`src/rtl/ara_eoc_pkg.sv`:
```
// rtl/ara_eoc_pkg.sv - shared types, register offsets and byte-merge helper for the end-of-computation responder
package ara_eoc_pkg;

    // Word offsets, decoded from addr[4:3]
    localparam logic [1:0] EOC_TOHOST   = 2'd0;
    localparam logic [1:0] EOC_RUNCTRL  = 2'd1;
    localparam logic [1:0] EOC_RUNTIME  = 2'd2;
    localparam logic [1:0] EOC_FROMHOST = 2'd3;

    typedef enum logic [1:0] {
        IDLE = 2'd0,
        RUN  = 2'd1,
        DONE = 2'd2
    } eoc_state_e;

    // Harness-visible exit word: done flag in bit 0, code above it
    typedef struct packed {
        logic [62:0] code;
        logic        done;
    } exit_t;

    // Replace each byte of old_val whose enable is set with the matching byte of new_val
    function automatic logic [63:0] byte_merge(
        input logic [63:0] old_val,
        input logic [63:0] new_val,
        input logic [7:0]  be
    );
        logic [63:0] res;
        res = old_val;
        for (int i = 0; i < 8; i++) begin
            if (be[i]) begin
                res[i*8 +: 8] = new_val[i*8 +: 8];
            end
        end
        return res;
    endfunction

endpackage

```
`src/rtl/eoc_sat_counter.sv`:
```
// rtl/eoc_sat_counter.sv - 64-bit up counter with synchronous clear that sticks at all-ones
module eoc_sat_counter (
    input  logic        clk,
    input  logic        rst,
    input  logic        clr,
    input  logic        en,
    output logic [63:0] count
);

    // Clear has priority over counting; the counter never wraps past all-ones
    always_ff @(posedge clk) begin
        if (rst) begin
            count <= '0;
        end else if (clr) begin
            count <= '0;
        end else if (en && (count != '1)) begin
            count <= count + 64'd1;
        end
    end

endmodule

```
`src/rtl/ara_eoc_ctrl.sv`:
```
// rtl/ara_eoc_ctrl.sv - memory-mapped tohost/fromhost responder with runtime counter and watchdog
module ara_eoc_ctrl #(
    parameter int unsigned AddrWidth   = 64,
    parameter logic [63:0] MaxCycles   = 64'd0,
    parameter logic [62:0] TimeoutCode = 63'd1337
) (
    input  logic                 clk_i,
    input  logic                 rst_i,
    input  logic                 req_i,
    output logic                 gnt_o,
    input  logic                 we_i,
    input  logic [AddrWidth-1:0] addr_i,
    input  logic [63:0]          wdata_i,
    input  logic [7:0]           be_i,
    output logic                 rvalid_o,
    output logic [63:0]          rdata_o,
    output logic [63:0]          exit_o,
    output logic [63:0]          runtime_o,
    output logic                 running_o
);

    import ara_eoc_pkg::*;

    eoc_state_e  state_q, state_d;
    exit_t       exit_q, exit_d;
    logic [63:0] tohost_q;
    logic [63:0] fromhost_q;
    logic        rvalid_q;
    logic [63:0] rdata_q;
    logic [63:0] runtime;
    logic [63:0] wd_count;

    logic [1:0]  offset;
    logic        wr;
    logic        rd;
    logic [63:0] tohost_merged;
    logic [63:0] fromhost_merged;
    logic        tohost_wr;
    logic        fromhost_wr;
    logic        terminate;
    logic        runctrl_wr;
    logic        start;
    logic        stop;
    logic        wd_enabled;
    logic        wd_expire;
    logic        rt_clr;
    logic        rt_en;
    logic [63:0] read_val;
    logic        unused_addr;

    // Only the word offset matters; the rest of the address is don't-care
    assign offset      = addr_i[4:3];
    assign unused_addr = ^{addr_i[AddrWidth-1:5], addr_i[2:0]};

    assign gnt_o = req_i;
    assign wr    = req_i & we_i;
    assign rd    = req_i & ~we_i;

    assign tohost_merged   = byte_merge(tohost_q, wdata_i, be_i);
    assign fromhost_merged = byte_merge(fromhost_q, wdata_i, be_i);

    // Once finished, TOHOST and RUNCTRL writes are acknowledged but dropped
    assign tohost_wr   = wr && (offset == EOC_TOHOST) && (state_q != DONE);
    assign fromhost_wr = wr && (offset == EOC_FROMHOST);
    assign terminate   = tohost_wr && be_i[0] && wdata_i[0];
    assign runctrl_wr  = wr && (offset == EOC_RUNCTRL) && be_i[0] && (state_q != DONE);
    assign start       = runctrl_wr && wdata_i[0];
    assign stop        = runctrl_wr && !wdata_i[0];

    assign wd_enabled = (MaxCycles != 64'd0);
    assign wd_expire  = wd_enabled && (state_q != DONE) && (wd_count == (MaxCycles - 64'd1));

    // Next-state and exit-word selection; a software finish beats a simultaneous watchdog expiry
    always_comb begin
        state_d = state_q;
        exit_d  = exit_q;
        case (state_q)
            IDLE: begin
                if (terminate) begin
                    state_d = DONE;
                    exit_d  = exit_t'(tohost_merged);
                end else if (wd_expire) begin
                    state_d     = DONE;
                    exit_d.code = TimeoutCode;
                    exit_d.done = 1'b1;
                end else if (start) begin
                    state_d = RUN;
                end
            end
            RUN: begin
                if (terminate) begin
                    state_d = DONE;
                    exit_d  = exit_t'(tohost_merged);
                end else if (wd_expire) begin
                    state_d     = DONE;
                    exit_d.code = TimeoutCode;
                    exit_d.done = 1'b1;
                end else if (stop) begin
                    state_d = IDLE;
                end
            end
            DONE: begin
                state_d = DONE;
            end
            default: begin
                state_d = IDLE;
            end
        endcase
    end

    // FSM state and sticky exit word
    always_ff @(posedge clk_i) begin
        if (rst_i) begin
            state_q <= IDLE;
            exit_q  <= '0;
        end else begin
            state_q <= state_d;
            exit_q  <= exit_d;
        end
    end

    // A start clears the runtime; it counts only across edges that keep the FSM in RUN,
    // so the value seen at a stop or finish is the last one counted
    assign rt_clr = start && (state_d == RUN);
    assign rt_en  = (state_q == RUN) && (state_d == RUN);

    eoc_sat_counter u_runtime (
        .clk   (clk_i),
        .rst   (rst_i),
        .clr   (rt_clr),
        .en    (rt_en),
        .count (runtime)
    );

    eoc_sat_counter u_watchdog (
        .clk   (clk_i),
        .rst   (rst_i),
        .clr   (1'b0),
        .en    (wd_enabled && (state_q != DONE)),
        .count (wd_count)
    );

    // Software-visible scratch and tohost registers
    always_ff @(posedge clk_i) begin
        if (rst_i) begin
            tohost_q   <= '0;
            fromhost_q <= '0;
        end else begin
            if (tohost_wr) begin
                tohost_q <= tohost_merged;
            end
            if (fromhost_wr) begin
                fromhost_q <= fromhost_merged;
            end
        end
    end

    // Read mux sees register contents before any write landing on the same edge
    always_comb begin
        read_val = '0;
        case (offset)
            EOC_TOHOST:   read_val = tohost_q;
            EOC_RUNCTRL:  read_val = {63'b0, (state_q == RUN)};
            EOC_RUNTIME:  read_val = runtime;
            EOC_FROMHOST: read_val = fromhost_q;
            default:      read_val = '0;
        endcase
    end

    // One-cycle response for every granted access; writes return zero data
    always_ff @(posedge clk_i) begin
        if (rst_i) begin
            rvalid_q <= 1'b0;
            rdata_q  <= '0;
        end else begin
            rvalid_q <= req_i;
            rdata_q  <= rd ? read_val : 64'd0;
        end
    end

    assign rvalid_o  = rvalid_q;
    assign rdata_o   = rdata_q;
    assign exit_o    = exit_q;
    assign runtime_o = runtime;
    assign running_o = (state_q == RUN);

endmodule

```
`config.mk`:
```
export PLATFORM = asap7
export DESIGN_NAME = ara_eoc_ctrl
export DESIGN_NICKNAME = d
export VERILOG_FILES = /design/src/rtl/ara_eoc_pkg.sv /design/src/rtl/eoc_sat_counter.sv /design/src/rtl/ara_eoc_ctrl.sv
export SDC_FILE = /design/constraint.sdc
export NUM_CORES = 1
export LEC_CHECK = 0
export BUFFER_PORTS_ARGS = -buffer_cell BUFx2_ASAP7_75t_R
export CAP_MARGIN = 15
export CORE_ASPECT_RATIO = 0.9
export CORE_MARGIN = 2
export CORE_UTILIZATION = 57
export CORNER = WC
export CTS_CLUSTER_DIAMETER = 25
export CTS_CLUSTER_SIZE = 20
export DETAILED_ROUTE_END_ITERATION = 7
export PLACE_DENSITY = 0.83
export SLEW_MARGIN = 20
export SYNTH_ARGS = -nofsm -noshare
export SYNTH_HDL_FRONTEND = slang
export SYNTH_SLANG_ARGS = --single-unit
```
`constraint.sdc`:
```
# times in ps, capacitances in fF
create_clock -name clk_i -period 802 [get_ports clk_i]
set_clock_uncertainty 5 [all_clocks]
set_input_delay 40.1 -clock clk_i [delete_from_list [all_inputs] [get_ports clk_i]]
set_output_delay 40.1 -clock clk_i [all_outputs]
set_load 3 [all_outputs]
```
==> flow_metrics.py, run 1 <==
metrics = {
    "run_status": {
        "status": "finished clean",
    },
    "synthesis": {
        "yosys.area.top_type": "DFFHQNx1",
        "synth_seq_cells": 323,
        "ys_warn_count": 1,
        "post-synth-top-count-cell": "DFFHQNx1",
        "synth_cell_type_count": 32,
        "syn_inst": 1750,
        "yosysSeqAreaShare_pct": 41.8,
        "yosysTopAreaCellShare_pct": 41.8,
        "synth_area_leaders": "DFFHQNx1 42%, OA211x2 10%, NAND2x1 8.3%",
        "synthArstFlopShare_pct": 0,
        "syn_area_per_cell_um2": 0.129,
        "syn_area_um2": 226,
        "synthTopCellsByCount": "323 x DFFHQNx1, 245 x BUFx2, 213 x NAND2x1",
        "ys.flop_type": "DFFHQNx1",
        "syn-num-nets": 1890,
    },
    "sta": {
        "hold_slack_ps": 11.2,
        "slew_headroom_pct": 23.6,
        "rsz0062_at_grt": "false",
        "period_minus_slack_ps": 694,
        "setup-violations-final": 0,
        "worst_slack_ps": 108,
        "post-route-period-util_pct": 86.6,
        "drv_slew": 0,
        "finalSetupTns_ps": 0,
        "max_freq_mhz": 1440,
        "tightest_slew_ps": 245,
        "hold_viol": 0,
    },
    "finish": {
        "diodes": 0,
        "drive_gt1_share_pct": 47.4,
        "area_growth_pct": 13.5,
        "utilization_pct": 65.8,
        "fin_nets": 2217,
        "fillers": 1784,
    },
    "detailed_routing": {
        "antenna_left": 0,
        "via_count": 16900,
        "route.m3.wl_um": 2640,
        "drt_iter0_markers": 460,
        "wl_m2_um": 1940,
        "routed_wl_um": 5580,
        "drc_errors": 0,
        "wl_m4_um": 718,
        "dr.pass1.iters": 4,
        "viasPerCell": 7.61,
        "wl_per_cell_um": 2.52,
    },
    "setup_path": {
        "crit_end": "u_runtime.count[49]",
        "critical_path_required_ps": 934,
        "crit_start": "u_runtime.count[3]",
        "crit_type": "reg -> reg",
        "r2r_start": "u_runtime.count[3]",
        "worst-r2r-cell-count": 7,
        "critPathMaxFanout": 26,
        "r2r_slack_ps": 108,
        "end_kind": "flop",
        "reg2reg_to": "u_runtime.count[49]",
        "start_kind": "flop",
        "cp_data_arrival_time_ps": 827,
    },
    "placed_design": {
        "gp_congestion": 0.566,
        "numPortBuffers": 272,
        "dpl.hpwl_um": 3670,
        "place_ws_ps": 118,
    },
    "clocking": {
        "clkLatencyLatePin_ps": 148,
        "ctsResizeCount": 0,
        "cts-buffers-inserted": 20,
        "cts_buffer_depth": 3,
        "clk_pin_slew_ps": 37,
        "post_cts.repair.setup_buffers": 0,
        "cts_tree": "built",
        "cts.sinks": 323,
        "root_buffer": "BUFx4",
        "htreeDepth": 1,
    },
    "global_routing": {
        "grt_util_m2_pct": 25.5,
        "grt_busiest_layer": "M2",
        "grt_use_total_pct": 11.3,
        "grt_pass1_vias": 15700,
        "grt_pass1_wl_um": 8490,
        "grt_overflow_total": 0,
        "grt_max_degree": 66,
        "m3_usage_pct": 22.7,
        "m4_usage_pct": 3.96,
    },
    "power_and_ir_drop": {
        "vdd_drop_max_mv": 1.37,
        "leakagePower_uw": 3.55,
        "intPower_uw": 485,
        "clockPowerShare_pct": 28.2,
        "combPwrFrac_pct": 12.0,
        "p_per_area_nw_per_um2": 2520,
        "p_switching_uw": 157,
        "seq_power_share_pct": 59.9,
        "switching_share_pct": 24.3,
    },
    "floorplanning": {
        "die_w_um": 25.0,
        "start_util_pct": 57.9,
        "die_h_um": 22.9,
        "dieArea_um2": 571,
        "core_area_um2": 389,
        "io_pins": 335,
        "rows": 69,
    },
    "hold_path": {
        "min_from": "addr_i[4]",
        "min_path_type": "in -> reg",
    },
    "flow_run": {
        "maxCapViolations": 0,
    },
}
==> flip-flops by register name, indices dropped and copies added (netlist names) <==
signal           count
fromhost_q          64
state_q              2
tohost_q            64
rdata_o             64
rvalid_o             1
u_runtime.count     64
exit_o              64
==> worst max-delay path: stages, from the launching register on <==
cell and delay [ps]:
DFFHQNx1 104, OR4x1 61, OR3x1 95, NOR3x1 73, AO31x2 94, OR4x1 113
OR4x1 76, OA211x2 59
==> per-layer routing <==
metal	part of all wire [%]	vias up
M7	0	-
M6	0.14	0
M5	4.8	4
M4	13	239
M3	47	1273
M2	35	8954
M1	-	6387
==> layout by cell type (no fill, tap or decap), types with 2 or more instances in the layout <==
master and n:
AND2x2 151, AND3x1 29, AND5x1 2, AO21x1 78, AOI211x1 59, AOI21x1 7
BUFx10 2, BUFx2 549, BUFx3 7, BUFx4 5, BUFx5 2, BUFx6f 2
BUFx8 18, DFFHQNx1 323, INVx1 200, NAND2x1 213, NOR2x1 15, NOR3x1 5
OA211x2 201, OA21x2 6, OAI21x1 28, OAI22x1 63, OR2x2 10, OR3x1 32
OR4x1 25, OR4x2 9, OR5x1 11, XNOR2x2 16
==> worst min path at each step <==
| stage | depth (start not counted) | to |
|---|---|---|
| 3_3_place_gp | 1 | exit_o[56] |
| 5_1_grt | 5 | rdata_o[20] |
| 4_1_cts | 4 | tohost_q[0] |
| 3_5_place_dp | 1 | exit_o[22] |
| 2_1_floorplan | 1 | rvalid_o |
| 6_report | 3 | rdata_o[0] |
==> per-stage QoR <==
step	instance area, um2	power, uW	std cells
3_3_place_gp	232	461	1918
3_5_place_dp	232	462	1918
5_1_grt	256	660	2215
6_report	256	645	2215
2_1_floorplan	226	451	1750
4_1_cts	255	645	2211
==> layout make-up <==
class	count	area [um2]	area share [%]
tap	138	4.02	1.57
timing repair buffer	564	41.8	16.3
clock inverter	1	0.408	0.159
sequential	323	94.2	36.8
clock buffer	21	3.46	1.35
multi-input combinational	966	103	40.3
inverter	202	8.91	3.48
==> cell families after synthesis <==
group                     after synthesis  share of synthesized area (%)
DFF                                   323                           41.8
xor gates and xnor gates               16                           1.14
AOI/OAI and AO/OA                     444                           24.3
buffers and inverters                 461                           12.5
and+or+nand+nor                       506                           20.3
==> power by group through the flow <==
| stage | clock [uW] | combinational, uW | sequential (uW) |
|---|---|---|---|
| after floorplan | 0 | 50.5 | 401 |
| after global placement | 0 | 60.0 | 401 |
| after detailed placement | 0 | 60.7 | 401 |
| after CTS | 182 | 76.1 | 386 |
| after global routing | 193 | 80.8 | 386 |
| final | 182 | 77.3 | 386 |
==> repair_timing <==
item | in CTS | in global routing
setup endpoints to repair | 0 | 0
endpoints found under the hold margin | 213 | 2
hold buffers | 271 | 1
Note: power is estimated with default switching activity, not from simulation.
==> inputs of run 2 (changes only) <==
CORE_UTILIZATION = 58   (was 57)
SYNTH_HIERARCHICAL = 1   (was not set)
SYNTH_MINIMUM_KEEP_SIZE = 0   (was not set)
==> run 2 against run 1 <==
Synthesized cell count grew 16%; routed wire length grew 9.5%; combinational power shrank 7.9%; register-to-register slack gained 19 ps; total power grew 11%; worst hold slack lost 2.3 ps; global-route usage is essentially flat; sequential cell count is the same; non-clock buffer count shrank 130; critical endpoint is now u_runtime/count[43]; die area grew 8.8%; final cell count grew 5.4%; core utilization shrank 3.0 points.
==> flow_metrics.py, run 2 <==
metrics = {
    "floorplanning": {
        "die_w_um": 26.1,
        "start_util_pct": 59.4,
        "die_h_um": 23.8,
        "core_area_um2": 427,
        "dieArea_um2": 621,
        "io_pins": 335,
        "rows": 72,
    },
    "synthesis": {
        "ys.flop_type": "DFFHQNx1",
        "synth-simple-area-share_pct": 19.3,
        "yosysSeqAreaShare_pct": 37.1,
        "synth_xor_xnor_area_share_pct": 0.126,
        "synth_seq_cells": 323,
        "synthArstFlopShare_pct": 0,
        "post-synth-top-count-cell": "DFFHQNx1",
        "syn-num-nets": 2175,
        "synth-adder-area-share_pct": 0,
        "yosys.area.top_type": "DFFHQNx1",
        "synth-compound-area-share_pct": 27.2,
        "ys_warn_count": 33,
        "synth_cell_type_count": 40,
        "syn_area_um2": 254,
        "synthTopCellsByCount": "323 x DFFHQNx1, 272 x INVx1, 207 x NAND2x1",
        "yosysTopAreaCellShare_pct": 37.1,
        "synth_comb_area_leader": "compound AO/OA/AOI/OAI gates",
        "syn_inst": 2035,
        "synth_area_leaders": "DFFHQNx1 37%, OA211x2 7.5%, NAND2x1 7.1%",
        "syn_area_per_cell_um2": 0.125,
    },
    "setup_path": {
        "crit_end": "u_runtime/count[43]",
        "critical_path_required_ps": 904,
        "slowest_stage": "OR5x1",
        "end_kind": "flop",
        "critical_path_depth": 6,
        "start_kind": "flop",
        "worst-r2r-cell-count": 6,
        "crit_type": "reg -> reg",
        "crit_buf_inv": 0,
        "reg2reg_to": "u_runtime/count[43]",
        "path_cells": "OR4x2 -> OR5x1 -> OR3x2 -> OAI21x1 -> OR4x1 -> AND3x1",
        "crit_family": "simple AND/OR/NAND/NOR gates",
        "r2r_start": "u_runtime/count[16]",
        "cp_data_arrival_time_ps": 777,
        "cpPeakStageDelay_ps": 126,
        "crit_start": "u_runtime/count[16]",
        "r2r_slack_ps": 126,
        "critPathMaxFanout": 16,
    },
    "power_and_ir_drop": {
        "p_per_area_nw_per_um2": 2680,
        "combPwrFrac_pct": 9.9,
        "vdd_drop_max_mv": 2.29,
        "p_switching_uw": 171,
        "intPower_uw": 543,
        "leakagePower_uw": 3.58,
        "switching_share_pct": 23.8,
        "seq_power_share_pct": 53.7,
        "clockPowerShare_pct": 36.3,
    },
    "run_status": {
        "status": "finished clean",
    },
    "sta": {
        "finalSetupTns_ps": 0,
        "period_minus_slack_ps": 676,
        "hold_viol": 0,
        "hold_slack_ps": 8.88,
        "post-route-period-util_pct": 84.2,
        "setup-violations-final": 0,
        "drv_slew": 0,
        "rsz0062_at_grt": "false",
        "slew_headroom_pct": 23.7,
        "max_freq_mhz": 1480,
        "tightest_slew_ps": 244,
    },
    "clocking": {
        "cts_tree": "built",
        "clk_pin_slew_ps": 23,
        "cts_buffer_depth": 3,
        "htreeDepth": 1,
        "cts-buffers-inserted": 20,
        "post_cts.repair.setup_buffers": 0,
        "cts.sinks": 323,
        "ctsResizeCount": 0,
        "root_buffer": "BUFx8",
        "clkLatencyLatePin_ps": 130,
    },
    "detailed_routing": {
        "via_count": 18500,
        "antenna_left": 0,
        "dr.pass1.iters": 6,
        "drc_errors": 0,
        "routed_wl_um": 6110,
        "route.m3.wl_um": 2930,
        "drt_iter0_markers": 530,
        "viasPerCell": 7.92,
        "wl_per_cell_um": 2.62,
        "wl_m4_um": 774,
        "wl_m2_um": 2190,
    },
    "placed_design": {
        "numPortBuffers": 272,
        "gp_congestion": 0.590,
        "dpl.hpwl_um": 4230,
    },
    "finish": {
        "fin_nets": 2331,
        "regArea_um2": 94.2,
        "final_common_cell": "BUFx2",
        "multiInputGateArea_um2": 118,
        "diodes": 0,
        "layout_common_cells": "417 x BUFx2, 323 x DFFHQNx1, 271 x INVx1, 207 x NAND2x1, 163 x OA211x2",
        "drive_gt1_share_pct": 39.6,
        "fillers": 2126,
        "area_growth_pct": 5.66,
    },
    "global_routing": {
        "grt_pass1_wl_um": 9180,
        "grt_use_total_pct": 11.3,
        "grt_max_degree": 96,
        "grt_pass1_vias": 16600,
        "grt_overflow_total": 0,
    },
    "hold_path": {
        "min_path_type": "in -> reg",
    },
    "flow_run": {
        "maxCapViolations": 0,
    },
}
-- run 2: changes by cell type after synthesis, moves of 38 or more --
| cell | before | now |
|---|---|---|
| AO21x1 | 78 | 135 |
| AOI21x1 | 7 | 72 |
| BUFx3 | 8 | 74 |
| BUFx6f | 3 | 80 |
| AND2x2 | 151 | 6 |
| OAI22x1 | 63 | 0 |
| INVx1 | 202 | 272 |
| OR3x1 | 32 | 102 |
| BUFx2 | 245 | 141 |
| OA22x2 | 0 | 63 |
| AOI211x1 | 59 | 14 |
| NOR2x1 | 15 | 76 |
| OA211x2 | 201 | 163 |
| OA21x2 | 6 | 136 |
-- run 2: power by group through the flow --
stage / Clock (uW) / Sequential (uW) / Combinational (uW)
6_report: 261 / 386 / 71.2
5_1_grt: 272 / 385 / 74.1
4_1_cts: 261 / 386 / 69.7
3_5_place_dp: 0 / 398 / 60.5
3_3_place_gp: 0 / 398 / 59.8
2_1_floorplan: 0 / 398 / 57.3
-- run 2: stage by stage --
| stage | utilization (%) | std cells | setup slack (ps) | instance area (um2) | power, uW |
|---|---|---|---|---|---|
| floorplan | - | 2035 | 213 | 254 | 455 |
| global placement | 58.6 | 2171 | 151 | 251 | 458 |
| detailed placement | 58.7 | 2173 | 143 | 251 | 459 |
| CTS | 62.6 | 2330 | 141 | 267 | 717 |
| global route | 62.8 | 2335 | 117 | 268 | 732 |
| finish | 62.8 | 2335 | 126 | 268 | 718 |
-- run 2: cell type report --
| cell class | instances | area share (%) |
|---|---|---|
| multi-input cells | 1138 | 44.1 |
| flip-flops and latches | 323 | 35.1 |
| repair buffers | 434 | 12.2 |
| inverters | 274 | 4.50 |
| clock buffers | 21 | 2.35 |
| well taps | 144 | 1.57 |
| clock inverters | 1 | 0.152 |
-- run 2: per-layer routing --
metal	global-route usage, %	up-vias	share of wire [%]
M4	2.99	202	13
M3	23.3	1482	48
M1	-	7015	-
M5	2.13	4	3.6
M6	0	2	0.016
M7	0	-	0
M2	26.4	9794	36
-- run 2: worst min-delay path by stage --
stage              start    endpoint  slack [ps]  cells after the start
2_1_floorplan      req_i    rvalid_o          46                      1
3_3_place_gp   exit_o[0]   exit_o[0]          75                      1
3_5_place_dp   exit_o[0]   exit_o[0]          78                      1
4_1_cts            req_i    rvalid_o         0.1                      4
5_1_grt             we_i  rdata_o[0]           4                      4
6_report            we_i  rdata_o[0]           9                      4
-- run 2: kinds of logic after synthesis --
| logic type | after synthesis |
|---|---|
| flops | 323 |
| buf+inv | 574 |
| compound gates | 612 |
| simple gates | 524 |
| xor+xnor | 2 |
-- run 2: tightest hold or removal path: cells and delay by family --
family | cells | cell delay, ps
and+or+nand+nor | 1 | 47
buffers and inverters | 2 | 51
AOI/OAI and AO/OA | 1 | 24
-- run 2: what timing repair did --
action / CTS / global route
setup endpoints to repair: 0 / 0
hold buffers: 135 / 1
hold endpoints to repair: 201 / 1
==> inputs of run 3 (changes only) <==
clock period = 670 ps   (was 802 ps; I/O delays follow)
==> run 3 against run 2 <==
Non-clock buffer count grew 6; cell area is essentially flat; sequential share of layout area is essentially flat; final cell count grew 0.26%; sequential power grew 19%; via count grew 1.7%; sequential cell count is the same; fmax grew 6.5%; critical path type unchanged; critical endpoint is now u_runtime/count[36].
==> flow_metrics.py, run 3 (synthesis results as in run 2) <==
metrics = {
    "floorplanning": {
        "dieArea_um2": 621,
        "core_area_um2": 427,
        "rows": 72,
        "die_h_um": 23.8,
        "die_w_um": 26.1,
        "io_pins": 335,
        "start_util_pct": 59.4,
    },
    "detailed_routing": {
        "route.m3.wl_um": 3020,
        "maxUsedRoutingLayer": "M5",
        "drc_errors": 0,
        "wl_per_cell_um": 2.67,
        "wl_m4_um": 777,
        "routed_wl_um": 6260,
        "viasPerCell": 8.03,
        "drt_iter0_markers": 436,
        "dr.pass1.iters": 4,
        "via_count": 18800,
        "antenna_left": 0,
        "wl_m2_um": 2230,
    },
    "setup_path": {
        "worst_path_most_repeated_cell": "NOR3x1",
        "critical_path_required_ps": 757,
        "crit_type": "reg -> reg",
        "crit_buf_inv": 1,
        "end_kind": "flop",
        "start_kind": "flop",
        "critPathMaxFanout": 31,
        "cpPeakStageDelay_ps": 114,
        "slowest_stage": "AO31x2",
        "crit_family": "simple AND/OR/NAND/NOR gates",
        "path_cells": "OR4x2 -> OR5x1 -> NOR3x1 -> AO31x2 -> BUFx2 -> NOR3x1 -> AOI211x1",
        "cp_data_arrival_time_ps": 721,
    },
    "sta": {
        "tightest_slew_ps": 238,
        "hold_slack_ps": 3.47,
        "drv_slew": 0,
        "period_minus_slack_ps": 634,
        "max_freq_mhz": 1580,
        "finalSetupTns_ps": 0,
        "post-route-period-util_pct": 94.6,
        "hold_viol": 0,
        "slew_headroom_pct": 25.7,
        "rsz0062_at_grt": "false",
        "setup-violations-final": 0,
    },
    "clocking": {
        "cts_buffer_depth": 3,
        "cts_tree": "built",
        "ctsResizeCount": 0,
        "htreeDepth": 1,
        "clk_pin_slew_ps": 23,
        "cts.sinks": 323,
        "cts-buffers-inserted": 20,
        "root_buffer": "BUFx8",
        "clkLatencyLatePin_ps": 129,
    },
    "finish": {
        "drive_gt1_share_pct": 39.8,
        "multiInputGateArea_um2": 118,
        "fillers": 2132,
        "diodes": 0,
        "area_growth_pct": 5.73,
        "layout_common_cells": "424 x BUFx2, 323 x DFFHQNx1, 271 x INVx1, 207 x NAND2x1, 163 x OA211x2",
        "fin_nets": 2337,
        "final_common_cell": "BUFx2",
        "regArea_um2": 94.2,
    },
    "global_routing": {
        "grt_use_total_pct": 11.6,
        "grt_pass1_vias": 17100,
        "grt_overflow_total": 0,
        "grt_max_degree": 64,
        "grt_pass1_wl_um": 9400,
    },
    "power_and_ir_drop": {
        "p_per_area_nw_per_um2": 3200,
        "leakagePower_uw": 3.59,
        "vdd_drop_max_mv": 2.85,
    },
    "placed_design": {
        "numPortBuffers": 272,
        "gp_congestion": 0.593,
        "dpl.hpwl_um": 4250,
    },
    "flow_run": {
        "maxCapViolations": 0,
    },
    "run_status": {
        "status": "finished clean",
    },
    "hold_path": {
        "min_path_type": "in -> reg",
    },
}
[run 3: tightest hold or removal path, cell delays in order]
cell     delay (ps)
BUFx2            19
BUFx5            72
AOI21x1          29
[run 3: what timing repair did]
action	CTS	global route
setup buffers	0	0
endpoints found under the hold margin	204	0
hold buffers	134	0
[run 3: layout make-up]
class | instances | area share, %
inverter | 274 | 4.49
clock inverter | 1 | 0.152
tap | 144 | 1.56
multi-input combinational | 1138 | 44.1
timing repair buffer | 440 | 12.3
sequential | 323 | 35.1
clock buffer | 21 | 2.35
[run 3: worst paths after layout]
kind	start	end	slack (ps)	depth (start not counted)
max	u_runtime/count[18]	u_runtime/count[36]	36	7
min	rst_i	exit_o[59]	3	3
max reg2reg	u_runtime/count[18]	u_runtime/count[36]	36	7
min reg2reg	exit_o[0]	exit_o[0]	75	1
[run 3: per-layer routing]
metal  vias up  track usage, %
M7           -               0
M6           0               0
M5           0            2.17
M4         203            3.24
M3        1459            24.2
M2       10100            26.5
M1        7027               -
[run 3: report_power, final]
group	internal (uW)	leakage [uW]	switching, uW
Sequential	457	0.815	3.19
Clock	158	0.142	155
Combinational	34.5	2.64	47.5
[run 3: per-stage QoR]
| stage | cell area, um2 | setup slack, ps | util (%) | std cells | power, uW |
|---|---|---|---|---|---|
| floorplan | 254 | 80.5 | - | 2035 | 544 |
| global placement | 252 | 55.2 | 58.9 | 2183 | 548 |
| detailed placement | 252 | 45.8 | 58.9 | 2183 | 549 |
| CTS | 268 | 43.1 | 62.7 | 2339 | 859 |
| global route | 268 | 22.4 | 62.8 | 2341 | 875 |
| finish | 268 | 36.0 | 62.8 | 2341 | 859 |
